### src/rtl/fir_pkg.sv
// Shared types and helpers for the FIR sequencing controller.
package fir_pkg;

  localparam int unsigned TapsDefault = 32;

  function automatic int unsigned clog2(input int unsigned n);
    int unsigned r;
    r = 0;
    for (int unsigned i = 0; i < 32; i++) begin
      if ((64'd1 << i) < 64'(n)) r = i + 1;
    end
    return r;
  endfunction

  typedef enum logic [1:0] {
    StIdle,
    StMac,
    StDump
  } fir_state_e;

endpackage

### src/rtl/fir_seq_ctrl_if.sv
// Sample/result handshake and MAC datapath control bundle of the FIR sequencer.
interface fir_seq_ctrl_if
  import fir_pkg::*;
#(
  parameter int unsigned AW = clog2(TapsDefault)
);

  logic          in_valid;
  logic          in_ready;
  logic          data_in_en;
  logic [AW-1:0] wr_ptr;
  logic [AW-1:0] data_counter;
  logic [AW-1:0] co_choose;
  logic          acc_clr;
  logic          add_en;
  logic          out_en;
  logic          out_valid;
  logic          out_ready;
  logic          busy;

  modport master (
    input  in_valid, out_ready,
    output in_ready, data_in_en, wr_ptr, data_counter, co_choose,
    output acc_clr, add_en, out_en, out_valid, busy
  );

  modport slave (
    output in_valid, out_ready,
    input  in_ready, data_in_en, wr_ptr, data_counter, co_choose,
    input  acc_clr, add_en, out_en, out_valid, busy
  );

endinterface

### src/rtl/mod_counter.sv
// Modulo-N up counter with enable and synchronous clear (clear has priority).
module mod_counter
  import fir_pkg::*;
#(
  parameter int unsigned Modulus = TapsDefault,
  parameter int unsigned Width   = clog2(Modulus)
) (
  input  logic             clk,
  input  logic             rst_n,
  input  logic             clr_i,
  input  logic             en_i,
  output logic [Width-1:0] cnt_o
);

  localparam logic [Width-1:0] Last = Width'(Modulus - 1);

  logic [Width-1:0] cnt_d, cnt_q;

  always_comb begin
    cnt_d = cnt_q;
    if (clr_i) begin
      cnt_d = '0;
    end else if (en_i) begin
      cnt_d = (cnt_q == Last) ? '0 : cnt_q + 1'b1;
    end
  end

  always_ff @(posedge clk or negedge rst_n) begin
    if (!rst_n) begin
      cnt_q <= '0;
    end else begin
      cnt_q <= cnt_d;
    end
  end

  assign cnt_o = cnt_q;

endmodule

### src/rtl/fir_seq_ctrl.sv
// FIR sequencer: accepts a sample, walks TAPS MAC cycles over the delay line, then
// hands the accumulated result to the output register with a valid/ready handshake.
module fir_seq_ctrl
  import fir_pkg::*;
#(
  parameter int unsigned TAPS = TapsDefault,
  parameter int unsigned AW   = clog2(TAPS)
) (
  input  logic           clk,
  input  logic           rst_n,
  input  logic           en_i,
  input  logic           flush_i,
  fir_seq_ctrl_if.master ctrl_io
);

  localparam int unsigned     AW1     = AW + 1;
  localparam logic [AW-1:0]   LastTap = AW'(TAPS - 1);
  localparam logic [AW:0]     TapsW   = AW1'(TAPS);

  fir_state_e    state_q, state_d;
  logic [AW-1:0] wr_ptr, tap_cnt;
  logic [AW-1:0] newest_q, newest_d;
  logic          out_valid_q, out_valid_d;
  logic          in_ready, data_in_en, out_en, add_en, acc_clr;
  logic [AW-1:0] co_choose, data_counter;
  logic [AW:0]   tap_dist;

  mod_counter #(
    .Modulus(TAPS),
    .Width  (AW)
  ) u_wr_ptr (
    .clk  (clk),
    .rst_n(rst_n),
    .clr_i(flush_i),
    .en_i (data_in_en),
    .cnt_o(wr_ptr)
  );

  mod_counter #(
    .Modulus(TAPS),
    .Width  (AW)
  ) u_tap_cnt (
    .clk  (clk),
    .rst_n(rst_n),
    .clr_i(flush_i | (state_q != StMac)),
    .en_i (state_q == StMac),
    .cnt_o(tap_cnt)
  );

  // Read address walks backwards from the newest sample, wrapping at TAPS.
  always_comb begin
    tap_dist = {1'b0, newest_q} + TapsW - {1'b0, tap_cnt};
    if (tap_dist >= TapsW) tap_dist = tap_dist - TapsW;
  end

  assign data_in_en = ctrl_io.in_valid & in_ready;

  always_comb begin
    state_d      = state_q;
    in_ready     = 1'b0;
    out_en       = 1'b0;
    add_en       = 1'b0;
    acc_clr      = 1'b0;
    co_choose    = '0;
    data_counter = wr_ptr;
    unique case (state_q)
      StIdle: begin
        // Gating with rst_n keeps the handshake quiet while reset is held.
        in_ready = rst_n & en_i & ~flush_i;
        if (ctrl_io.in_valid && in_ready) state_d = StMac;
      end
      StMac: begin
        add_en       = 1'b1;
        acc_clr      = (tap_cnt == '0);
        co_choose    = tap_cnt;
        data_counter = tap_dist[AW-1:0];
        if (tap_cnt == LastTap) state_d = StDump;
      end
      StDump: begin
        out_en = ~flush_i & (~out_valid_q | ctrl_io.out_ready);
        if (out_en) state_d = StIdle;
      end
      default: state_d = StIdle;
    endcase
    if (flush_i) state_d = StIdle;
  end

  // A new load wins over a same-cycle downstream accept.
  always_comb begin
    newest_d    = newest_q;
    out_valid_d = out_valid_q;
    if (flush_i) begin
      newest_d    = '0;
      out_valid_d = 1'b0;
    end else begin
      if (data_in_en) newest_d = wr_ptr;
      if (out_en) begin
        out_valid_d = 1'b1;
      end else if (out_valid_q && ctrl_io.out_ready) begin
        out_valid_d = 1'b0;
      end
    end
  end

  always_ff @(posedge clk or negedge rst_n) begin
    if (!rst_n) begin
      state_q     <= StIdle;
      newest_q    <= '0;
      out_valid_q <= 1'b0;
    end else begin
      state_q     <= state_d;
      newest_q    <= newest_d;
      out_valid_q <= out_valid_d;
    end
  end

  assign ctrl_io.in_ready     = in_ready;
  assign ctrl_io.data_in_en   = data_in_en;
  assign ctrl_io.wr_ptr       = wr_ptr;
  assign ctrl_io.data_counter = data_counter;
  assign ctrl_io.co_choose    = co_choose;
  assign ctrl_io.acc_clr      = acc_clr;
  assign ctrl_io.add_en       = add_en;
  assign ctrl_io.out_en       = out_en;
  assign ctrl_io.out_valid    = out_valid_q;
  assign ctrl_io.busy         = (state_q != StIdle);

endmodule

### src/flat_wrapper.sv
// flat-port wrapper written by rule: the top's interface ports become plain ports
module fir_seq_ctrl_flat import fir_pkg::*;
#(
  parameter int unsigned TAPS = TapsDefault,
  parameter int unsigned AW   = clog2(TAPS)
)
  (clk, rst_n, en_i, flush_i, ctrl_io_in_valid, ctrl_io_out_ready, ctrl_io_in_ready, ctrl_io_data_in_en, ctrl_io_wr_ptr, ctrl_io_data_counter, ctrl_io_co_choose, ctrl_io_acc_clr, ctrl_io_add_en, ctrl_io_out_en, ctrl_io_out_valid, ctrl_io_busy);
  fir_seq_ctrl_if #(.AW(AW)) ctrl_io_i ();
  input  logic clk;
  input  logic rst_n;
  input  logic en_i;
  input  logic flush_i;
  input wire logic [$bits(ctrl_io_i.in_valid)-1:0] ctrl_io_in_valid;
  input wire logic [$bits(ctrl_io_i.out_ready)-1:0] ctrl_io_out_ready;
  output wire logic [$bits(ctrl_io_i.in_ready)-1:0] ctrl_io_in_ready;
  output wire logic [$bits(ctrl_io_i.data_in_en)-1:0] ctrl_io_data_in_en;
  output wire logic [$bits(ctrl_io_i.wr_ptr)-1:0] ctrl_io_wr_ptr;
  output wire logic [$bits(ctrl_io_i.data_counter)-1:0] ctrl_io_data_counter;
  output wire logic [$bits(ctrl_io_i.co_choose)-1:0] ctrl_io_co_choose;
  output wire logic [$bits(ctrl_io_i.acc_clr)-1:0] ctrl_io_acc_clr;
  output wire logic [$bits(ctrl_io_i.add_en)-1:0] ctrl_io_add_en;
  output wire logic [$bits(ctrl_io_i.out_en)-1:0] ctrl_io_out_en;
  output wire logic [$bits(ctrl_io_i.out_valid)-1:0] ctrl_io_out_valid;
  output wire logic [$bits(ctrl_io_i.busy)-1:0] ctrl_io_busy;
  assign ctrl_io_i.in_valid = ctrl_io_in_valid;
  assign ctrl_io_i.out_ready = ctrl_io_out_ready;
  assign ctrl_io_in_ready = ctrl_io_i.in_ready;
  assign ctrl_io_data_in_en = ctrl_io_i.data_in_en;
  assign ctrl_io_wr_ptr = ctrl_io_i.wr_ptr;
  assign ctrl_io_data_counter = ctrl_io_i.data_counter;
  assign ctrl_io_co_choose = ctrl_io_i.co_choose;
  assign ctrl_io_acc_clr = ctrl_io_i.acc_clr;
  assign ctrl_io_add_en = ctrl_io_i.add_en;
  assign ctrl_io_out_en = ctrl_io_i.out_en;
  assign ctrl_io_out_valid = ctrl_io_i.out_valid;
  assign ctrl_io_busy = ctrl_io_i.busy;
  fir_seq_ctrl #(.TAPS(TAPS), .AW(AW)) u_core (.clk(clk), .rst_n(rst_n), .en_i(en_i), .flush_i(flush_i), .ctrl_io(ctrl_io_i));
endmodule
### config.mk
export PLATFORM = asap7
export DESIGN_NAME = fir_seq_ctrl_flat
export DESIGN_NICKNAME = d
export VERILOG_FILES = /design/src/rtl/fir_pkg.sv /design/src/rtl/fir_seq_ctrl_if.sv /design/src/rtl/mod_counter.sv /design/src/rtl/fir_seq_ctrl.sv /design/src/flat_wrapper.sv
export SDC_FILE = /design/constraint.sdc
export NUM_CORES = 1
export LEC_CHECK = 0
export BUFFER_PORTS_ARGS = -buffer_cell BUFx2_ASAP7_75t_R
export CAP_MARGIN = 20
export CORE_UTILIZATION = 50
export CORNER = TC
export DETAILED_ROUTE_END_ITERATION = 16
export GPL_TIMING_DRIVEN = 0
export PLACE_DENSITY = 0.85
export SYNTH_ARGS = -nofsm -noshare
export SYNTH_HDL_FRONTEND = slang
export SYNTH_HIERARCHICAL = 1
export SYNTH_MINIMUM_KEEP_SIZE = 0
export SYNTH_SLANG_ARGS = --single-unit
export TNS_END_PERCENT = 100
### constraint.sdc
# times in ps, capacitances in fF
create_clock -name clk -period 300 [get_ports clk]
set_clock_uncertainty 20 [all_clocks]
set_input_delay 15 -clock clk [delete_from_list [all_inputs] [get_ports clk]]
set_output_delay 15 -clock clk [all_outputs]
set_load 2 [all_outputs]
==> run_results.csv, run 1 <==
group,metric,value,unit
status,run_status,"finished, violations left",
status,violations,"setup timing",
global_routing,grt_pass1_wl,646,µm
critical_path,endpoint_kind,"output pin",
cts,clk_path_buf_depth,2,
global_routing,grt_overflow,0,
cts,root_buffer,"BUFx2",
power,pwr_density_cell,4230,nW/µm²
power,ir_worst_vdd,1.55,mV
route,firstDrtPassIters,2,
timing,rsz0062_at_grt,"yes",
route,drtIter0Drc,38,
critical_path,reg2reg_depth,7,
floorplan,die_y,8.11,µm
placed_design,dp_cells,225,
floorplan,rows,22,
yosys,synth_top_area_share,36.6,%
worst_hold_path,hold_end,"u_core/state_q[0]$_DFFE_PN0P_",
timing,final.setup.worst_slack,-86.9,ps
critical_path,cp.required,265,ps
route,wl_m2,139,µm
floorplan,num_io_pins,28,
yosys,synth_flop_cell,"DFFASRHQNx1",
yosys,async_flop_share,100,%
route,wl,382,µm
route,vias,1487,
yosys,syn_avg_cell_area,0.134,µm²
route,m3_wirelength,206,µm
floorplan,core_area,35.9,µm²
timing,max_clock_freq,2580,MHz
cts,clkLatencyLatePin,45,ps
timing,slew_headroom,74.9,%
timing,finalSetupViolCount,4,
layout,nets,212,
layout,drive_gt1_share,43.3,%
timing,tightest_slew,80.2,ps
timing,final_max_slew_viol_count,0,
yosys,yosysTopAreaCell,"DFFASRHQNx1",
critical_path,worstReg2RegEnd,"u_core/u_wr_ptr/cnt_o[4]$_DFFE_PN0P_",
floorplan,dieArea,65.7,µm²
route,routed.top_layer,"M5",
timing,min_period_over_period,129,%
yosys,yosys_warnings,35,
cts,cts.htree.levels,1,
route,drc,0,
cts,cts_sinks,18,
critical_path,startpoint_type,"flop",
global_routing,grt_pass1_vias,1439,
placed_design,place_hpwl,286,µm
worst_hold_path,hold_depth,4,
worst_hold_path,hold_class,"primary input to flop",
worst_hold_path,hp-start,"ctrl_io_in_valid",
layout,finalNonFillerCells,247,
yosys,synth_commonest_cells,"INVx1 (22), DFFASRHQNx1 (18), AO21x1 (13)",
cts,numCtsBuffers,3,
yosys,netlist_area,18.6,µm²
cts,cts_tree,"built",
timing,min_period,387,ps
critical_path,critPathArrivalTime,352,ps
critical_path,path_class,"flop to output pin",
placed_design,gp_congestion,0.499,
route,ant_nets,0,
critical_path,cp_max_fo,2,
global_routing,grt_use_total,7.45,%
route,wl_per_cell,1.55,µm
critical_path,critPathLaunch,"u_core/u_tap_cnt/cnt_o[0]$_DFFE_PN0P_",
power,finalPower,104,µW
yosys,syn_inst,139,
global_routing,grt_max_degree,19,
yosys,ys_ff_latch,18,
cts,clk_pin_slew_worst_paths,32,ps
route,via_per_inst,6.02,
layout,syn2layout_area_growth,31.7,%
yosys,synthMostInstantiatedCell,"INVx1",
floorplan,die_x,8.11,µm
job,maxCapViolations,0,
critical_path,r2r_start,"u_core/state_q[0]$_DFFE_PN0P_",
timing,finalHoldViolations,0,
yosys,synth_area_leaders,"DFFASRHQNx1 (37%), NOR3x1 (6.9%), AO21x1 (6.1%)",
power,p_leak,22.6,nW
route,route.m4.wl,24,µm
floorplan,start_util,51.9,%
placed_design,dp_slack,-70.4,ps
placed_design,numPortBuffers,27,
layout,diodes,0,
yosys,yosysSeqAreaShare,36.6,%
yosys,synth_cell_types,32,
critical_path,ff2ff_setup_slack,25,ps
layer usage:
layer,vias up,global-route usage [%]
M1,570,-
M2,815,16.1
M3,85,16.2
M4,17,2.06
M5,0,1.77
M6,0,0
M7,-,0
per-stage QoR:
| stage | cell area [µm²] | TNS, ps | hold slack [ps] | utilization, % |
|---|---|---|---|---|
| 4_1_cts | 24.4 | -170 | 2.10 | 67.8 |
| 3_3_place_gp | 22.6 | -125 | 8.95 | 63.0 |
| 3_5_place_dp | 22.6 | -148 | 10.2 | 63.0 |
| 2_1_floorplan | 19.4 | -41.1 | -26.2 | - |
| 6_report | 24.6 | -182 | 1.96 | 68.4 |
| 5_1_grt | 24.6 | -224 | 0.182 | 68.4 |
worst max-delay path: stages, from the launching register on:
cell and delay (ps):
DFFASRHQNx1 70, INVx2 14, AND2x4 21, FAx1 35, FAx1 30, XOR2x2 40
XNOR2x2 34, AND2x2 19, AO21x1 22, BUFx3 20
worst max-delay path by stage:
| stage | end | slack [ps] | cells after the start |
|---|---|---|---|
| after floorplan | ctrl_io_data_counter[3] | -37 | 8 |
| after global placement | ctrl_io_data_counter[3] | -67 | 9 |
| after detailed placement | ctrl_io_data_counter[3] | -70 | 9 |
| after CTS | ctrl_io_data_counter[3] | -87 | 9 |
| after global routing | ctrl_io_data_counter[3] | -100 | 9 |
| final | ctrl_io_data_counter[3] | -87 | 9 |
report_power, final:
| group | internal [mW] | switching [mW] |
|---|---|---|
| combinational | 0.00869 | 0.0122 |
| sequential | 0.0388 | 0.000567 |
| clock | 0.0215 | 0.0222 |
| total | 0.0690 | 0.0349 |
sequential cells by signal, summed over array words and instances, names as in the netlist:
name / flops
u_core/u_wr_ptr/cnt_o: 5
u_core/u_tap_cnt/cnt_o: 5
u_core/ctrl_io.out_valid: 1
u_core/newest_q: 5
u_core/state_q: 2
logic make-up after synthesis:
| group | Yosys count | synth area share (%) |
|---|---|---|
| compound gates | 27 | 15.6 |
| xor+xnor | 5 | 4.30 |
| fa+ha+maj | 3 | 2.89 |
| buf+inv | 30 | 9.77 |
| flops | 18 | 36.6 |
| other cells | 3 | 0.704 |
| simple gates | 53 | 30.1 |
layout make-up:
type | count | area, µm²
fill | 205 | 11.4
sequential | 18 | 6.82
clock buffer | 4 | 0.394
tie | 18 | 0.787
inverter | 25 | 1.18
buffer | 4 | 0.598
tap | 44 | 1.28
timing repair buffer | 46 | 3.57
multi-input combinational | 88 | 9.93
cells in the final DEF, fill, tap and decap left out:
| cell type | Yosys | layout |
|---|---|---|
| AND2x2 | 7 | 6 |
| AND2x4 | 0 | 1 |
| AND3x1 | 11 | 11 |
| AND3x2 | 2 | 2 |
| AND3x4 | 1 | 1 |
| AND4x1 | 1 | 1 |
| AND4x2 | 1 | 1 |
| AND5x1 | 1 | 1 |
| AO21x1 | 13 | 13 |
| AO21x2 | 4 | 4 |
| AO31x2 | 2 | 2 |
| AO32x1 | 2 | 2 |
| BUFx16f | 1 | 1 |
| BUFx2 | 3 | 35 |
| BUFx3 | 0 | 16 |
| BUFx4f | 1 | 1 |
| BUFx8 | 0 | 1 |
| DFFASRHQNx1 | 18 | 18 |
| FAx1 | 2 | 2 |
| INVx1 | 22 | 21 |
| INVx2 | 2 | 3 |
| INVx4 | 1 | 1 |
| MAJx2 | 1 | 1 |
| NAND2x1 | 3 | 3 |
| NAND2x2 | 1 | 1 |
| NAND3x1 | 1 | 1 |
| NOR2x1 | 6 | 6 |
| NOR3x1 | 8 | 8 |
| OA211x2 | 4 | 4 |
| OA21x2 | 2 | 2 |
| OR3x1 | 7 | 7 |
| OR4x1 | 3 | 3 |
| TIEHIx1 | 3 | 18 |
| XNOR2x2 | 4 | 4 |
| XOR2x2 | 1 | 1 |
what timing repair did:
item / 4_1_cts / 5_1_grt
hold endpoints to repair: 26 / 0
hold buffers: 9 / 0
setup endpoints to repair: 10 / 7
resized for setup: 4 / 2
pin swaps: 4 / 3
setup buffers: 8 / 3
Note: power is estimated with default switching activity, not from simulation.
==> inputs of run 2 (changes only) <==
Settings changed: CORE_UTILIZATION 50 to 55, PLACE_DENSITY 0.85 to 0.88.
Clock period 300 ps to 387 ps, I/O delays scaled along.
==> run 2 against run 1 <==
  * The run now ends clean
  * Sequential power down 22%
  * Via count shrank 0.94%
  * Highest routed layer unchanged
  * Clock power is 43% lower
  * Routed wire length shrank 2.4%
  * Combinational power decreased by 29%
  * First-iteration DRC count is 11% lower
  * Total power shrank 32%
  * Sequential cell count is the same
  * Count of clock-buffer cells in the layout fell by 1
==> run_results.csv, run 2 (same netlist as run 1, synthesis figures left out) <==
group,metric,value,unit
status,run_status,"finished clean",
timing,final_max_slew_viol_count,0,
timing,tightest_slew,79.7,ps
global_routing,grt_pass1_wl,621,µm
route,ant_nets,0,
layout,num-fill-cells,166,
timing,rsz0062_at_grt,"yes",
cts,cts.htree.levels,1,
route,wl_per_cell,1.56,µm
power,pwr_density_cell,2960,nW/µm²
power,p_leak,21.1,nW
layout,multi_input_comb_area,9.93,µm²
floorplan,die_y,7.82,µm
timing,finalSetupViolCount,0,
timing,slew_headroom,75.1,%
cts,clkLatencyLatePin,45,ps
worst_hold_path,hold_class,"primary input to async pin",
placed_design,gp_congestion,0.498,
floorplan,die_x,7.82,µm
cts,cts_tree,"built",
job,maxCapViolations,0,
global_routing,grt_max_degree,19,
layout,nets,207,
route,drc,0,
critical_path,endpoint_kind,"output pin",
placed_design,dp_cells,223,
route,vias,1473,
route,wl,373,µm
route,firstDrtPassIters,2,
route,drtIter0Drc,34,
critical_path,path_class,"flop to output pin",
global_routing,grt_pass1_vias,1417,
route,via_per_inst,6.16,
cts,clk_pin_slew_worst_paths,31,ps
critical_path,slowest_stage,"DFFASRHQNx1",
placed_design,dp_slack,1.31,ps
floorplan,start_util,56.9,%
timing,max_clock_freq,2610,MHz
placed_design,place_hpwl,287,µm
critical_path,startpoint_type,"flop",
layout,most-common-layout-cells,"BUFx2 (41), INVx1 (21), DFFASRHQNx1 (18), TIEHIx1 (18), AO21x1 (13)",
critical_path,cp_max_fo,2,
timing,finalHoldViolations,0,
floorplan,dieArea,61.2,µm²
critical_path,crit_family,"XOR/XNOR gates",
floorplan,core_area,32.8,µm²
cts,numCtsBuffers,3,
critical_path,worstPathCellList,"INVx2 -> AND2x4 -> FAx1 -> FAx1 -> XOR2x2 -> XNOR2x2 -> AND2x2 -> AO21x1 -> BUFx3",
layout,drive_gt1_share,41.6,%
floorplan,num_io_pins,28,
cts,root_buffer,"BUFx2",
global_routing,grt_use_total,7.99,%
critical_path,crit_path_frequent_cell,"FAx1",
global_routing,grt_overflow,0,
timing,min_period,384,ps
layout,layout_commonest_cell,"BUFx2",
critical_path,slowest_delay,68,ps
layout,syn2layout_area_growth,27.7,%
critical_path,cp.required,348,ps
layout,finalNonFillerCells,239,
floorplan,rows,21,
timing,final.setup.worst_slack,3.31,ps
cts,clk_path_buf_depth,2,
layout,seqCellArea,6.82,µm²
power,ir_worst_vdd,2.17,mV
placed_design,numPortBuffers,27,
layout,diodes,0,
cts,cts_sinks,18,
critical_path,critPathBufInv,2,
timing,min_period_over_period,99.1,%
critical_path,critPathArrivalTime,344,ps
-- run 2: per-stage QoR --
stage	setup TNS, ps	instance area (µm²)	total power, mW	utilization [%]	hold slack [ps]
after floorplan	0	19.3	0.0410	-	-21.8
after global placement	0	22.5	0.0449	68.7	13.1
after detailed placement	0	22.5	0.0451	68.7	13.8
after CTS	0	23.8	0.0708	72.7	4.11
after global routing	-8.63	23.8	0.0729	72.7	4.10
final	0	23.8	0.0705	72.7	5.00
-- run 2: metal layers --
metal	vias to the layer above	routed length (µm)	global-route usage (%)	part of all wire, %
M7	-	0	0	0
M3	90	195	17.9	52
M4	13	38	2.36	10
M5	0	10	2.59	2.7
M1	559	-	-	-
M2	811	128	16.0	34
M6	0	0	0	0
-- run 2: path summary, 6_finish.rpt --
kind / start / end / slack [ps] / cells past startpoint
max: u_core/u_tap_cnt/cnt_o[0]$_DFFE_PN0P_ / ctrl_io_data_counter[3] / 3 / 9
min: rst_n / u_core/state_q[0]$_DFFE_PN0P_ / 5 / 4
max reg2reg: u_core/state_q[0]$_DFFE_PN0P_ / u_core/u_tap_cnt/cnt_o[4]$_DFFE_PN0P_ / 69 / 7
min reg2reg: u_core/newest_q[2]$_DFFE_PN0P_ / u_core/newest_q[2]$_DFFE_PN0P_ / 61 / 2
max in group asynchronous: rst_n / u_core/u_wr_ptr/cnt_o[0]$_DFFE_PN0P_ / 315 / 4
min in group clk: ctrl_io_in_valid / u_core/state_q[0]$_DFFE_PN0P_ / 5 / 4
-- run 2: report_power, final --
group / internal [mW] / switching, mW / leakage (nW)
Clock: 0.00811 / 0.0166 / 0.205
Combinational: 0.00593 / 0.00900 / 18.3
Sequential: 0.0301 / 0.000671 / 2.53
-- run 2: repair_timing --
item,CTS,global route
endpoints found under the setup margin,3,1
hold buffers,9,0
pin swaps,3,0
setup buffers,4,0
gates resized for setup,3,0
hold endpoints to repair,25,0
-- run 2: worst reg2reg max path, stage delays in order, from the launching register on --
cell,delay [ps]
DFFASRHQNx1,85
INVx2,37
NAND2x2,37
INVx2,22
BUFx2,34
INVx1,19
OR4x1,20
AND3x2,27
-- run 2: layout make-up --
class	instances	area share, %
Buffer	5	2.76
Timing Repair Buffer	40	12.6
Sequential cell	18	28.7
Tap cell	42	5.14
Inverter	25	4.96
Multi-Input combinational cell	88	41.7
Tie cell	18	3.31
Clock buffer	3	0.919
==> inputs of run 3 (changes only) <==
Settings changed: CORE_UTILIZATION 55 to 57, PLACE_DENSITY 0.88 to 0.91.
Clock period 387 ps to 467 ps, I/O delays scaled along.
==> run 3 against run 2 <==
  * Worst setup slack improved by 18 ps
  * Critical path depth stayed put
  * Core utilization is 4.0 points higher
  * Total power down 6.3%
  * Sequential power shrank 17%
  * Count of clock-buffer cells in the layout increased by 1
  * Final cell count fell by 2.1%
  * Cell area is 1.3% lower
  * Critical path type unchanged
  * Critical endpoint unchanged
  * Largest cell class unchanged
==> run_results.csv, run 3 (same netlist as run 1, synthesis figures left out) <==
group,metric,value,unit
placed_design,numPortBuffers,27,
layout,num-fill-cells,140,
global_routing,grt_pass1_wl,623,µm
floorplan,dieArea,59.6,µm²
route,ant_nets,0,
cts,cts_sinks,18,
timing,finalHoldViolations,0,
critical_path,critPathArrivalTime,402,ps
cts,clk_path_buf_depth,2,
critical_path,crit_family,"flip-flops",
cts,cts_tree,"built",
floorplan,die_x,7.72,µm
critical_path,cp.depth,9,
layout,drive_gt1_share,40.2,%
route,m3_wirelength,201,µm
timing,final_max_slew_viol_count,0,
cts,cts_setup_buffers,0,
route,route.m4.wl,37,µm
layout,syn2layout_area_growth,26.0,%
global_routing,grt_pass1_vias,1463,
critical_path,critPathBufInv,2,
power,switching_power,22.4,µW
timing,finalSetupViolCount,0,
timing,rsz0062_at_grt,"no",
power,switching_share,33.9,%
route,via_per_inst,6.18,
route,wl,366,µm
critical_path,startpoint_type,"flop",
route,wl_per_cell,1.56,µm
floorplan,num_io_pins,28,
layout,nets,203,
route,drc,0,
global_routing,grt_overflow,0,
timing,tightest_slew,82.9,ps
placed_design,place_hpwl,280,µm
timing,slew_headroom,74.1,%
layout,diodes,0,
timing,final.setup.worst_slack,21.2,ps
floorplan,rows,20,
timing,max_clock_freq,2240,MHz
layout,multi_input_comb_area,9.87,µm²
critical_path,path_class,"flop to output pin",
power,combPwrFrac,18.6,%
cts,clkLatencyLatePin,46,ps
power,pwr_density_cell,2810,nW/µm²
cts,cts_resized,0,
worst_hold_path,hold_depth,4,
cts,cts.htree.levels,1,
timing,finalSetupTns,0,ps
layout,layout_commonest_cell,"BUFx2",
global_routing,grt_max_degree,19,
floorplan,start_util,60.9,%
route,wl_m2,115,µm
power,p_leak,20.2,nW
power,intPower,43.6,µW
timing,min_period_over_period,95.5,%
critical_path,slowest_delay,83,ps
power,finalPower,66.0,µW
layout,seqCellArea,6.82,µm²
route,drtIter0Drc,44,
critical_path,cp_max_fo,6,
global_routing,grt_use_total,7.95,%
timing,holdWs,8.63,ps
cts,clk_pin_slew_worst_paths,33,ps
route,vias,1447,
critical_path,cp.required,424,ps
floorplan,core_area,30.6,µm²
floorplan,die_y,7.72,µm
timing,min_period,446,ps
placed_design,dp_slack,76.4,ps
critical_path,worstPathCellList,"INVx1 -> AND2x2 -> FAx1 -> FAx1 -> XOR2x2 -> XNOR2x2 -> AND2x2 -> AO21x1 -> BUFx2",
cts,root_buffer,"BUFx2",
placed_design,gp_congestion,0.476,
power,seqPwrFrac,38.7,%
critical_path,slowest_stage,"DFFASRHQNx1",
worst_hold_path,hp-start,"ctrl_io_in_valid",
power,clockPowerShare,42.8,%
status,run_status,"finished clean",
critical_path,r2r_start,"u_core/state_q[0]$_DFFE_PN0P_",
cts,numCtsBuffers,3,
critical_path,critPathLaunch,"u_core/u_tap_cnt/cnt_o[0]$_DFFE_PN0P_",
layout,most-common-layout-cells,"BUFx2 (42), INVx1 (22), DFFASRHQNx1 (18), TIEHIx1 (18), AO21x1 (13)",
power,ir_worst_vdd,2.69,mV
critical_path,endpoint_kind,"output pin",
cts,hold_buffers,9,
route,firstDrtPassIters,2,
worst_hold_path,hold_class,"primary input to flop",
job,maxCapViolations,0,
critical_path,reg2reg_depth,7,
[run 3: layout make-up]
cell class	instances	share of cell area (%)
inverter	25	4.97
timing repair buffer	36	11.2
sequential	18	29.1
tap	40	4.97
tie	18	3.35
buffer	5	2.79
multi-input combinational	88	42.0
clock buffer	4	1.68
[run 3: path summary, 6_finish.rpt]
path,to,slack (ps)
min in group asynchronous,u_core/u_tap_cnt/cnt_o[3]$_DFFE_PN0P_,10
max in group asynchronous,u_core/u_tap_cnt/cnt_o[1]$_DFFE_PN0P_,388
worst min register to register,u_core/newest_q[4]$_DFFE_PN0P_,61
worst max register to register,u_core/u_tap_cnt/cnt_o[4]$_DFFE_PN0P_,153
worst max-delay path,ctrl_io_data_counter[3],21
worst min-delay path,u_core/state_q[0]$_DFFE_PN0P_,9
[run 3: tightest hold or removal path, cell delays in order]
cell and delay [ps]:
BUFx2 15, BUFx2 19, BUFx2 18, AO32x1 18
[run 3: power by group through the flow]
stage / Sequential [mW] / Combinational (mW) / Clock, mW
final: 0.0255 / 0.0123 / 0.0282
after global routing: 0.0255 / 0.0129 / 0.0300
after CTS: 0.0255 / 0.0122 / 0.0286
after detailed placement: 0.0264 / 0.0108 / 0
after floorplan: 0.0264 / 0.00758 / 0
after global placement: 0.0264 / 0.0107 / 0
[run 3: metal layers]
metal	track usage (%)	share of wire (%)
M5	2.29	3.3
M7	0	0
M4	2.17	10
M3	17.8	55
M6	0	0
M2	16.3	31
[run 3: per-stage QoR]
stage / util [%] / cell area, µm² / std cells
after floorplan: - / 19.3 / 154
after global placement: 73.3 / 22.4 / 221
after detailed placement: 73.3 / 22.4 / 221
after CTS: 76.7 / 23.5 / 234
after global routing: 76.7 / 23.5 / 234
final: 76.7 / 23.5 / 234
